$ cat config.mk
export PLATFORM = asap7
export DESIGN_NAME = spi_regfile_periph
export DESIGN_NICKNAME = d
export VERILOG_FILES = /design/src/rtl/spi_periph_pkg.sv /design/src/rtl/spi_edge_sync.sv /design/src/rtl/spi_regfile_periph.sv
export SDC_FILE = /design/constraint.sdc
export NUM_CORES = 1
export LEC_CHECK = 0
export ABC_AREA = 0
export BUFFER_PORTS_ARGS = -buffer_cell BUFx2_ASAP7_75t_R
export CORE_MARGIN = 0.75
export CORE_UTILIZATION = 58
export CORNER = WC
export CTS_CLUSTER_DIAMETER = 5
export CTS_CLUSTER_SIZE = 12
export DETAILED_ROUTE_END_ITERATION = 8
export GPL_TIMING_DRIVEN = 0
export PLACE_DENSITY = 0.82
export SETUP_SLACK_MARGIN = 10.0
export SLEW_MARGIN = 20
export SYNTH_ARGS = -nofsm -noshare
export SYNTH_HDL_FRONTEND = slang
export SYNTH_HIERARCHICAL = 1
export SYNTH_MINIMUM_KEEP_SIZE = 0
export SYNTH_SLANG_ARGS = --single-unit
$ cat constraint.sdc
# times in ps, capacitances in fF
create_clock -name iclk -period 600 [get_ports iclk]
set_input_delay 120 -clock iclk [delete_from_list [all_inputs] [get_ports iclk]]
set_output_delay 120 -clock iclk [all_outputs]
set_load 3 [all_outputs]
$ cat src/rtl/spi_periph_pkg.sv
// Shared types, default parameters and helpers for the SPI register-file peripheral.
package spi_periph_pkg;

  typedef enum logic [1:0] {IDLE, ADDR, DATA} spi_state_t;

  localparam int DefAddrW       = 8;
  localparam int DefDataW       = 8;
  localparam int DefNumRegs     = 8;
  localparam int DefInstAddr    = 2;
  localparam int DefNumInst     = 3;
  localparam int DefRoAddr      = 60;
  localparam int DefIdleTimeout = 16;
  localparam int MaxInst        = 32;

  // One-hot pulse vector for instruction code 1..numInst; anything else yields zero.
  function automatic logic [MaxInst-1:0] instOneHot(input int unsigned code, input int unsigned numInst);
    logic [MaxInst-1:0] v;
    v = '0;
    if (code >= 1 && code <= numInst && code <= MaxInst)
      v = {{(MaxInst-1){1'b0}}, 1'b1} << (code - 1);
    return v;
  endfunction

endpackage

$ cat src/rtl/spi_edge_sync.sv
// Two-flop synchroniser for an asynchronous input, with a history flop for rise/fall detection.
module spi_edge_sync (
  input  logic clk_i,
  input  logic rstn_i,
  input  logic d_i,
  output logic sync_o,
  output logic rise_o,
  output logic fall_o
);

  logic meta_q, sync_q, prev_q;

  // Synchronise the pad level and keep one cycle of history for edge detection.
  always_ff @(posedge clk_i) begin
    if (!rstn_i) begin
      meta_q <= 1'b0;
      sync_q <= 1'b0;
      prev_q <= 1'b0;
    end else begin
      meta_q <= d_i;
      sync_q <= meta_q;
      prev_q <= sync_q;
    end
  end

  assign sync_o = sync_q;
  assign rise_o = sync_q & ~prev_q;
  assign fall_o = ~sync_q & prev_q;

endmodule

$ cat src/rtl/spi_regfile_periph.sv
// SPI-to-register-file slave on the internal clock: address phase, auto-incrementing
// data words, instruction pulse at frame end. Optional readback on serial_out is
// enabled by defining the macro SPI_RDBACK_EN.
module spi_regfile_periph
  import spi_periph_pkg::*;
#(
  parameter int ADDR_W       = DefAddrW,
  parameter int DATA_W       = DefDataW,
  parameter int NUM_REGS     = DefNumRegs,
  parameter int INST_ADDR    = DefInstAddr,
  parameter int NUM_INST     = DefNumInst,
  parameter int RO_ADDR      = DefRoAddr,
  parameter int IDLE_TIMEOUT = DefIdleTimeout
) (
  input  logic                         iclk,
  input  logic                         rstn,
  input  logic                         sclk,
  input  logic                         serial_in,
  input  logic [DATA_W-1:0]            ro_in,
  output logic [NUM_REGS*DATA_W-1:0]   reg_q,
  output logic [NUM_INST-1:0]          inst_pulse,
  output logic                         busy,
  output logic                         serial_out
);

  localparam int ShW  = (ADDR_W > DATA_W) ? ADDR_W : DATA_W;
  localparam int BitW = $clog2(ShW + 1);
  localparam int ToW  = $clog2(IDLE_TIMEOUT + 1);
  localparam logic [ADDR_W-1:0] RoAddr   = ADDR_W'(RO_ADDR);
  localparam logic [ADDR_W-1:0] InstAddr = ADDR_W'(INST_ADDR);
  localparam logic [BitW-1:0]   AddrLast = BitW'(ADDR_W - 1);
  localparam logic [BitW-1:0]   DataLast = BitW'(DATA_W - 1);
  localparam logic [ToW-1:0]    ToLast   = ToW'(IDLE_TIMEOUT - 1);
  localparam logic [ToW-1:0]    ToMax    = ToW'(IDLE_TIMEOUT);

  logic unusedSclkLevel, sclkRise, sclkFall, sclkEdge;
  logic sinMeta_q, sinSync_q;
  spi_state_t state_q;
  logic [BitW-1:0] bitCnt_q;
  logic [ShW-1:0] shift_q, shift_d;
  logic [ADDR_W-1:0] ptr_q, loadPtr_d;
  logic [ToW-1:0] toCnt_q;
  logic instWritten_q;
  logic [NUM_INST-1:0] instPulse_q, instPulse_d;
  logic [MaxInst-1:0] instVec;
  logic [DATA_W-1:0] regs_q [NUM_REGS];
  logic [DATA_W-1:0] word_d;
  logic [NUM_REGS-1:0] wrSel;
  logic addrDone, wordDone, toExpire;

  spi_edge_sync uSclkSync (
    .clk_i  (iclk),
    .rstn_i (rstn),
    .d_i    (sclk),
    .sync_o (unusedSclkLevel),
    .rise_o (sclkRise),
    .fall_o (sclkFall)
  );

  assign sclkEdge = sclkRise | sclkFall;

  // Serial data only needs the level, aligned with the synchronised sclk.
  always_ff @(posedge iclk) begin
    if (!rstn) begin
      sinMeta_q <= 1'b0;
      sinSync_q <= 1'b0;
    end else begin
      sinMeta_q <= serial_in;
      sinSync_q <= sinMeta_q;
    end
  end

  // Phase completion, timeout, write select and next pointer decode.
  always_comb begin
    shift_d     = {shift_q[ShW-2:0], sinSync_q};
    word_d      = shift_d[DATA_W-1:0];
    addrDone    = (state_q == ADDR) && sclkRise && (bitCnt_q == AddrLast);
    wordDone    = (state_q == DATA) && sclkRise && (bitCnt_q == DataLast);
    toExpire    = (state_q != IDLE) && !sclkEdge && (toCnt_q == ToLast);
    loadPtr_d   = addrDone ? shift_d[ADDR_W-1:0] : ptr_q + 1'b1;
    instVec     = instOneHot(32'(regs_q[INST_ADDR]), NUM_INST);
    instPulse_d = instVec[NUM_INST-1:0];
    wrSel       = '0;
    for (int i = 0; i < NUM_REGS; i++)
      wrSel[i] = wordDone && (ptr_q == ADDR_W'(i)) && (ptr_q != RoAddr);
  end

  // Frame FSM, register bank, timeout counter and instruction pulse.
  always_ff @(posedge iclk) begin
    if (!rstn) begin
      state_q       <= IDLE;
      bitCnt_q      <= '0;
      shift_q       <= '0;
      ptr_q         <= '0;
      toCnt_q       <= '0;
      instWritten_q <= 1'b0;
      instPulse_q   <= '0;
      for (int i = 0; i < NUM_REGS; i++) regs_q[i] <= '0;
    end else begin
      instPulse_q <= '0;
      if (sclkEdge)
        toCnt_q <= '0;
      else if (state_q != IDLE && toCnt_q != ToMax)
        toCnt_q <= toCnt_q + 1'b1;
      for (int i = 0; i < NUM_REGS; i++)
        if (wrSel[i]) regs_q[i] <= word_d;
      if (toExpire) begin
        state_q  <= IDLE;
        bitCnt_q <= '0;
        if (instWritten_q) instPulse_q <= instPulse_d;
        instWritten_q <= 1'b0;
      end else if (sclkRise) begin
        shift_q <= shift_d;
        case (state_q)
          IDLE: begin
            bitCnt_q <= BitW'(1);
            state_q  <= ADDR;
          end
          ADDR: begin
            if (addrDone) begin
              ptr_q    <= loadPtr_d;
              bitCnt_q <= '0;
              state_q  <= DATA;
            end else begin
              bitCnt_q <= bitCnt_q + 1'b1;
            end
          end
          DATA: begin
            if (wordDone) begin
              ptr_q    <= loadPtr_d;
              bitCnt_q <= '0;
              if (ptr_q == InstAddr) instWritten_q <= 1'b1;
            end else begin
              bitCnt_q <= bitCnt_q + 1'b1;
            end
          end
          default: state_q <= IDLE;
        endcase
      end
    end
  end

`ifdef SPI_RDBACK_EN
  logic [DATA_W-1:0] tx_q, rdVal_d;
  logic serOut_q;

  // Read value of the pointer being loaded; a same-cycle write is forwarded.
  always_comb begin
    rdVal_d = '0;
    if (loadPtr_d == RoAddr) rdVal_d = ro_in;
    for (int i = 0; i < NUM_REGS; i++)
      if (loadPtr_d == ADDR_W'(i)) rdVal_d = wrSel[i] ? word_d : regs_q[i];
  end

  // Load the tx word at each phase boundary and shift it out MSB first on sclk falls.
  always_ff @(posedge iclk) begin
    if (!rstn) begin
      tx_q     <= '0;
      serOut_q <= 1'b0;
    end else if (toExpire) begin
      serOut_q <= 1'b0;
    end else if (addrDone || wordDone) begin
      tx_q <= rdVal_d;
    end else if (state_q == DATA && sclkFall) begin
      serOut_q <= tx_q[DATA_W-1];
      tx_q     <= tx_q << 1;
    end
  end

  assign serial_out = serOut_q;
`else
  logic [DATA_W-1:0] unusedRo;
  assign unusedRo   = ro_in;
  assign serial_out = 1'b0;
`endif

  for (genvar g = 0; g < NUM_REGS; g++) begin : gFlat
    assign reg_q[g*DATA_W +: DATA_W] = regs_q[g];
  end

  assign inst_pulse = instPulse_q;
  assign busy       = (state_q != IDLE);

endmodule

After elaboration in Yosys (flattened, before gate mapping)
Memories as Yosys holds them, arrays and structs flattened.
Cells that the tools add are included.
- register bits: 35
- bits in writable memories: 64
- input port bits: 12
- output and inout port bits: 69
- logic and storage cells: 133
- memories kept: 1
- $add $sub $neg: 4
- order comparisons: 3
- eq/ne operators: 15
- shift operators: 1
- muxes and demuxes: 42
- bitwise gates (word level): 16
- reduce and logical (&&, ||, !) cells: 39
- memories (name ; words ; width ; read ports ; clocked after Yosys merged registers in ; write ports ; line ; text):
    regs_q ; 8 ; 8 ; 8 ; 0 ; 8 ; spi_regfile_periph.sv:46 ; logic [DATA_W-1:0] regs_q [NUM_REGS];
- operator list (kind ; number):
    $mux 8 ; 11
    $eq 8x3->1 const B ; 4
    $shl 1x32->3 const A ; 1
    $logic_and 1x1->1 ; 25
    $mux 1 ; 25
    $eq 8x2->1 const B ; 2
    $pmux 8 s2 ; 1
    $pmux 4 s3 ; 1
    $or 1x1->1 ; 9
    $sub 8x1->9 const B ; 1
    $add 8x1->8 const B ; 1
    $eq 8x1->1 const B ; 1
    $ge 8x1->1 const B ; 1
    $le 8x2->1 const B ; 1
    $le 8x6->1 const B ; 1
    $logic_not 8->1 ; 1
    $mux 4 ; 2
    $ne 8x6->1 const B ; 1
    $reduce_and 4->1 ; 2
    $pmux 2 s3 ; 1
    $add 5x1->5 const B ; 1
    $eq 5x4->1 const B ; 1
    $ne 5x5->1 const B ; 1
    $not 1->1 ; 5
    other kinds (15) ; 20

Depth between registers and ports, before layout
Gate-level depths: netlist of the first run.
- word-level depth: 10
- depth in mapped cells: 9

By module
Netlist of the first run, hierarchy kept.
- by module, submodules not included (module ; times used ; cells each ; area an instance (sq um) ; seq. area each (sq um)):
    spi_regfile_periph ; 1 ; 568 ; 69.882 ; 27.994
    spi_edge_sync ; 1 ; 10 ; 1.560 ; 0.875

Worst setup path after synthesis of the first run
OpenSTA, ideal clock, no wires.
- path type: reg2reg
- from: reg uSclkSync.sync_q, in the netlist uSclkSync/sync_o
- to: mem regs_q[1][31] (netlist name)
- library setup time: 26.9 ps
- arrival: 402.3 ps
- path slack: 170.8 ps
- stages on the path, launching flop included: 10
- path buffers: 3
- clock period less this slack: 429.2 ps
- path through: DFFHQNx1 > INVx4 > AND2x4 > BUFx6f > AND2x4 > AND5x2 > BUFx4f > AO21x1 > OA211x2 > BUFx6f
- RTL lines (item ; line ; text):
    start, declared ; spi_edge_sync.sv:11 ; logic meta_q, sync_q, prev_q;
    start signal, assigned ; spi_edge_sync.sv:21 ; sync_q <= meta_q;
    end, declared ; spi_regfile_periph.sv:46 ;

Worst setup path after layout of the first run
- from: reg state_q[0]
- to: out busy
- word-level cells in the longest chain between the ends: 1
- RTL lines (item ; line ; text):
    start, declared ; spi_regfile_periph.sv:38 ; spi_state_t state_q;
    start signal, assigned ; spi_regfile_periph.sv:91 ; state_q <= IDLE;
    start signal, assigned ; spi_regfile_periph.sv:108 ; state_q <= IDLE;
    start signal, assigned ; spi_regfile_periph.sv:117 ; state_q <= ADDR;
    $reduce_bool 2->1 ; spi_regfile_periph.sv:182 ; assign busy = (state_q != IDLE);
    end, declared ; spi_regfile_periph.sv:22 ; output logic busy,
No other way between the ends.

==> flow_summary.ini, run 1 <==
[power_and_ir_drop]
internal_power_mw = 0.233
p_leak_nw = 1280
psw_mw = 0.0614
powerDensity_nw_per_um2 = 3610
total_power_mw = 0.296
worst_ir_drop_vdd_uv = 3260
p_clk_share_pct = 42.8
netSwitchingFraction_pct = 20.8
power.combinational.fraction_pct = 4.8
share_seq_of_total_power_pct = 52.4

[floorplanning]
i_o_pins = 81
fp.dieArea_um2 = 159
die_height_um = 12.6
design.core.area_um2 = 120
die_width_um = 12.6
row_count = 40
floorplan.initialDensity_pct = 59.8

[sta]
worst_hold_slack_ps = 45.3
grt_setup_unrepaired = no
tightestPinTransition_ps = 155
skew_ps = 7.48
fmaxAchievable_mhz = 2190
final_max_tran_viols = 0
fin_setup_tns_ps = 0
worst_slew_margin_rel_pct = 51.6
setup_viol = 0
finalHoldViolations = 0
layout_min_cycle_time_ps = 457
final_min_period_over_clock_period_pct = 76.2

[clocking]
cts-buffers-inserted = 9
post-cts-setup-buffer-count = 0
cts.root.buffer_cell = BUFx4
clkSlewWorstSetupHoldPaths_ps = 43
cts.repair.resized = 0
tritoncts_num_sinks = 99
clk-insertion-delay-late_ps = 98
cts_tree = done
clock_tree.htree_level_count = 3
ctsLongestPathBuffers = 2
hold_buffers = 0

[layout]
antenna_cells_inserted = 0
stdcell_area_um2 = 81.8
layout.core_utilization_pct = 68.4
nNetsFinal = 672
area_delta_synth_final_pct = 14.5
share_of_post_route_cells_with_drive_strength_above_1_pct = 39.8
nFillCells = 655

[logic_synthesis]
ys.warnings.count = 33
synth_fp_nets = 590
synth_top_cell_by_area = DFFHQNx1
postSynthRegisterBits = 99
synthDistinctLibCells = 36
post_synth_main_area_contributors = DFFHQNx1, AO21x1, AND4x1
synthesis.area_um2 = 71.4
synth.yosys.seq_area_share_pct = 40.4
synthFlopType = DFFHQNx1
syn_area_per_cell_um2 = 0.124
yosysMostFrequentCell = DFFHQNx1
yosys-top-cells-count = DFFHQNx1, INVx1, AO21x1
syn_inst = 578
synth-async-reset-ratio_pct = 0
synth_top_cell_area_share_pct = 40.4

[routing]
routedWlPerCell_um = 1.84
first_iter_violations = 168
vias = 5243
drt_pre_antenna_iters = 4
post_drt_via_cell_ratio = 7.04
m4WireLength_um = 142
detailroute.wirelength.m3_um = 674
detail_route.wirelength_mm = 1.37
drc = 0
routedLengthm2_um = 510
ant_nets = 0

[global_route]
globalRoute.totalOverflow = 0
global_route.usage.m4_pct = 3.18
global_route.usage.m3_pct = 21.2
grt_start_max_net_pins = 17
grtUsageTotal_pct = 10.6
use_m2_pct = 23.7
grt_first_pass_wirelength_mm = 2.23
gr-max-usage-layer = M2
first_global_vias = 4842

[setup_path]
start_kind = register
worst-endpoint-arrival_ps = 337
data_required_time_at_the_worst_endpoint_ps = 480
endpoint_kind = primary output
critical_path_peak_fanout = 7
critical_setup_path_class = register to primary output

[run]
max_cap_violations = 0

[outcome]
status = complete, no violations

[placed_design]
detailedPlacementHpwl_um = 977
port_buffers = 71
post_dp_cell_area_um2 = 79.0
gp_routability_congestion = 0.589

[hold_path]
worstHoldPathType = primary input to register
## placed cells by master (no fill, tap or decap), types with 3 or more instances in the layout
master,Yosys,final
BUFx4f,2,3
OR3x1,6,6
BUFx6f,18,18
BUFx4,0,9
OR5x1,3,3
BUFx3,7,7
AND5x1,5,5
AND3x1,8,8
INVx1,91,91
AO32x1,4,4
OAI21x1,3,3
OR4x1,3,3
OA21x2,6,6
AO22x1,7,7
AND2x2,66,66
AND2x4,3,3
DFFHQNx1,99,99
BUFx24,0,3
NAND3x1,4,4
BUFx2,36,107
NOR2x1,9,9
AO21x1,77,77
OR2x2,4,4
AND4x1,61,61
NAND2x1,16,16
OA211x2,25,25
## critical path, stage by stage, from the launching register on
cell	delay [ps]
DFFHQNx1	117
AND2x2	60
INVx1	24
BUFx2	39
## power by group through the flow
stage                     logic, mW  clock network [mW]  registers [mW]
after CTS                    0.0141               0.127           0.155
final                        0.0142               0.127           0.155
after global routing         0.0148               0.132           0.155
after detailed placement     0.0141                   0           0.162
after floorplan              0.0113                   0           0.162
after global placement       0.0140                   0           0.162
## registers in the layout (all words and copies together) (netlist names)
name              count
inst_pulse            3
uSclkSync/meta_q      1
toCnt_q               5
shift_q               7
instWritten_q         1
sinMeta_q             1
state_q               2
ptr_q                 8
uSclkSync/prev_q      1
bitCnt_q              4
uSclkSync/sync_o      1
sinSync_q             1
regs_q               64
## worst paths after layout
path               startpoint            end  slack [ps]  depth (start not counted)
max                state_q[0]           busy         143                          3
min                 serial_in      sinMeta_q          45                          2
max reg2reg  uSclkSync/sync_o  regs_q[1][28]         144                          9
min reg2reg         sinMeta_q      sinSync_q          67                          1
## kinds of logic (layout without fill, tap and decap cells)
family / after synthesis / in the layout / share of synthesized area [%]
compound gates: 126 / 126 / 17.9
xor+xnor: 3 / 3 / 0.673
fa+ha+maj: 1 / 1 / 0.184
buf+inv: 155 / 242 / 14.2
flops: 99 / 99 / 40.4
other cells: 1 / 1 / 0.0612
simple gates: 193 / 193 / 26.6
## layout make-up
| type | instances | area (um2) | share of cell area (%) |
|---|---|---|---|
| inverter | 92 | 4.07 | 4.97 |
| sequential | 99 | 28.9 | 35.3 |
| tie | 1 | 0.0437 | 0.0535 |
| clock buffer | 15 | 2.76 | 3.37 |
| multi-input combinational | 323 | 32.4 | 39.6 |
| buffer | 63 | 6.09 | 7.45 |
| tap | 80 | 2.33 | 2.85 |
| clock inverter | 1 | 0.102 | 0.125 |
| timing repair buffer | 71 | 5.18 | 6.33 |
## per-layer routing
layer  part of all wire, %  vias to the layer above
M4                      10                       62
M3                      49                      358
M6                       0                        0
M1                       -                     2092
M5                     3.1                        2
M7                       0                        -
M2                      37                     2729
## per-stage QoR
stage	setup WS, ps	std cells
6_report	143	745
5_1_grt	128	745
4_1_cts	141	745
3_5_place_dp	148	729
3_3_place_gp	150	729
2_1_floorplan	171	578
Note: power is estimated with default switching activity, not from simulation.
==> run 2, diff against run 1 <==
Clock period 600 ps to 460 ps, I/O delays scaled along.
==> run 2 against run 1 <==
Net effect:
- global-route usage about the same
- utilization increased by 0.43 points
- non-clock buffer count increased by 2
- die area unchanged
- sequential share of layout area decreased by 0.22 points
- clock power increased by 30%
- critical path depth increased by 6
- worst setup slack got worse by 120 ps
- clock-buffer cell count unchanged
- register-to-register slack got worse by 120 ps
- hold slack got worse by 27 ps
- first-iteration DRC count decreased by 14%
- critical path type is now register to register
- critical endpoint is now regs_q[1][16]
- largest power group unchanged
==> flow_summary.ini, run 2 (same netlist as run 1, synthesis figures left out) <==
[outcome]
status = complete, no violations

[setup_path]
data_required_time_at_the_worst_endpoint_ps = 540
crit_path_start = uSclkSync/sync_o
worst_reg2reg_path_startpoint = uSclkSync/sync_o
worst-endpoint-arrival_ps = 520
cp_num_buf_inv = 4
timing.critical_path.cells = INVx4, AND2x4, BUFx6f, AND2x4, AND5x2, BUFx4f, AO21x1, OA211x2, BUFx6f
critical_setup_path_class = register to register
critical_path_peak_fanout = 10
start_kind = register
critical_path_s_largest_stage_delay_ps = 97
cpMaxStageDelayCell = DFFHQNx1
endpoint_kind = register
path_delay_family = simple AND/OR/NAND/NOR gates

[routing]
detailroute.wirelength.m3_um = 686
m4WireLength_um = 147
routedLengthm2_um = 521
drc = 0
vias = 5333
routedWlPerCell_um = 1.87
detail_route.wirelength_mm = 1.40
first_iter_violations = 144
ant_nets = 0
drt_pre_antenna_iters = 4
post_drt_via_cell_ratio = 7.13

[layout]
share_of_post_route_cells_with_drive_strength_above_1_pct = 40.0
final_cell_count_no_fill = 748
nNetsFinal = 675
largest_register = regs_q
area_delta_synth_final_pct = 15.2
layout_commonest_cell = BUFx2
stdcell_area_um2 = 82.3
layout.cells.most_common_list = BUFx2, DFFHQNx1, INVx1
layout.core_utilization_pct = 68.9
nFillCells = 656
largest_register_ff_count = 64
antenna_cells_inserted = 0
reg_top3 = regs_q x64, ptr_q x8, shift_q x7

[placed_design]
detailedPlacementHpwl_um = 977
gp_routability_congestion = 0.589
port_buffers = 71
dp.cells = 729
place_worst_setup_slack_ps = 7.96
post_dp_cell_area_um2 = 79.0

[global_route]
grtUsageTotal_pct = 10.6
grt_start_max_net_pins = 17
first_global_vias = 4841
globalRoute.totalOverflow = 0
grt_first_pass_wirelength_mm = 2.23

[power_and_ir_drop]
powerDensity_nw_per_um2 = 4680
total_power_mw = 0.385
p_leak_nw = 1310
worst_ir_drop_vdd_uv = 4250

[floorplanning]
fp.dieArea_um2 = 159
die_height_um = 12.6
i_o_pins = 81
die_width_um = 12.6
design.core.area_um2 = 120
row_count = 40
floorplan.initialDensity_pct = 59.8

[clocking]
cts_tree = done
ctsLongestPathBuffers = 2
cts.root.buffer_cell = BUFx4
post-cts-setup-buffer-count = 0
clock_tree.htree_level_count = 3
clk-insertion-delay-late_ps = 99
tritoncts_num_sinks = 99
cts-buffers-inserted = 9
clkSlewWorstSetupHoldPaths_ps = 43

[sta]
worst_slew_margin_rel_pct = 51.5
setup_slack_ps = 20.2
fmaxAchievable_mhz = 2270
final_max_tran_viols = 0
tightestPinTransition_ps = 155
skew_ps = 8.14
setup_viol = 0
grt_setup_unrepaired = no
fin_setup_tns_ps = 0
worst_hold_slack_ps = 17.9
final_min_period_over_clock_period_pct = 95.6
layout_min_cycle_time_ps = 440
finalHoldViolations = 0

[run]
max_cap_violations = 0

[hold_path]
worstHoldPathType = primary input to register
timing.hold.worst.start = serial_in
[run 2: area by class of cell]
class | count | area, um2 | area share (%)
timing repair buffer | 73 | 5.38 | 6.54
clock buffer | 15 | 2.76 | 3.35
buffer | 63 | 6.28 | 7.63
clock inverter | 1 | 0.102 | 0.124
sequential | 99 | 28.9 | 35.1
tie | 1 | 0.0437 | 0.0531
inverter | 92 | 4.07 | 4.94
tap | 80 | 2.33 | 2.83
multi-input combinational | 324 | 32.5 | 39.5
[run 2: metal layers]
metal	vias up	part of all wire, %	global-route usage, %
M6	0	0	0
M4	63	11	3.18
M7	-	0	0
M2	2745	37	23.7
M3	423	49	21.2
M1	2102	-	-
M5	0	3.1	3.70
[run 2: worst reg2reg max path: cells and delay by family (launching register included)]
kind                   cells  stage delay, ps
buffers and inverters      4             124
flip-flops                 1              97
AND/OR/NAND/NOR            3             132
AO/OA/AOI/OAI              2              72
[run 2: final timing paths]
| path | to | slack (ps) | cells past startpoint |
|---|---|---|---|
| min reg2reg | sinSync_q | 67 | 1 |
| min | sinMeta_q | 18 | 2 |
| max | regs_q[1][16] | 20 | 9 |
| max reg2reg | regs_q[1][16] | 20 | 9 |
[run 2: repair_timing]
| action | in CTS | in global routing |
|---|---|---|
| endpoints found under the setup margin | 16 | 64 |
| gates resized for setup | 3 | 9 |
| cloned | 0 | 3 |
| pin swaps | 0 | 1 |
| hold buffers | 0 | 0 |
[run 2: where the power goes]
group,internal (mW),switching [mW],total (mW)
registers,0.201,0.00109,0.202
logic,0.00611,0.0112,0.0183
clock network,0.0971,0.0675,0.165
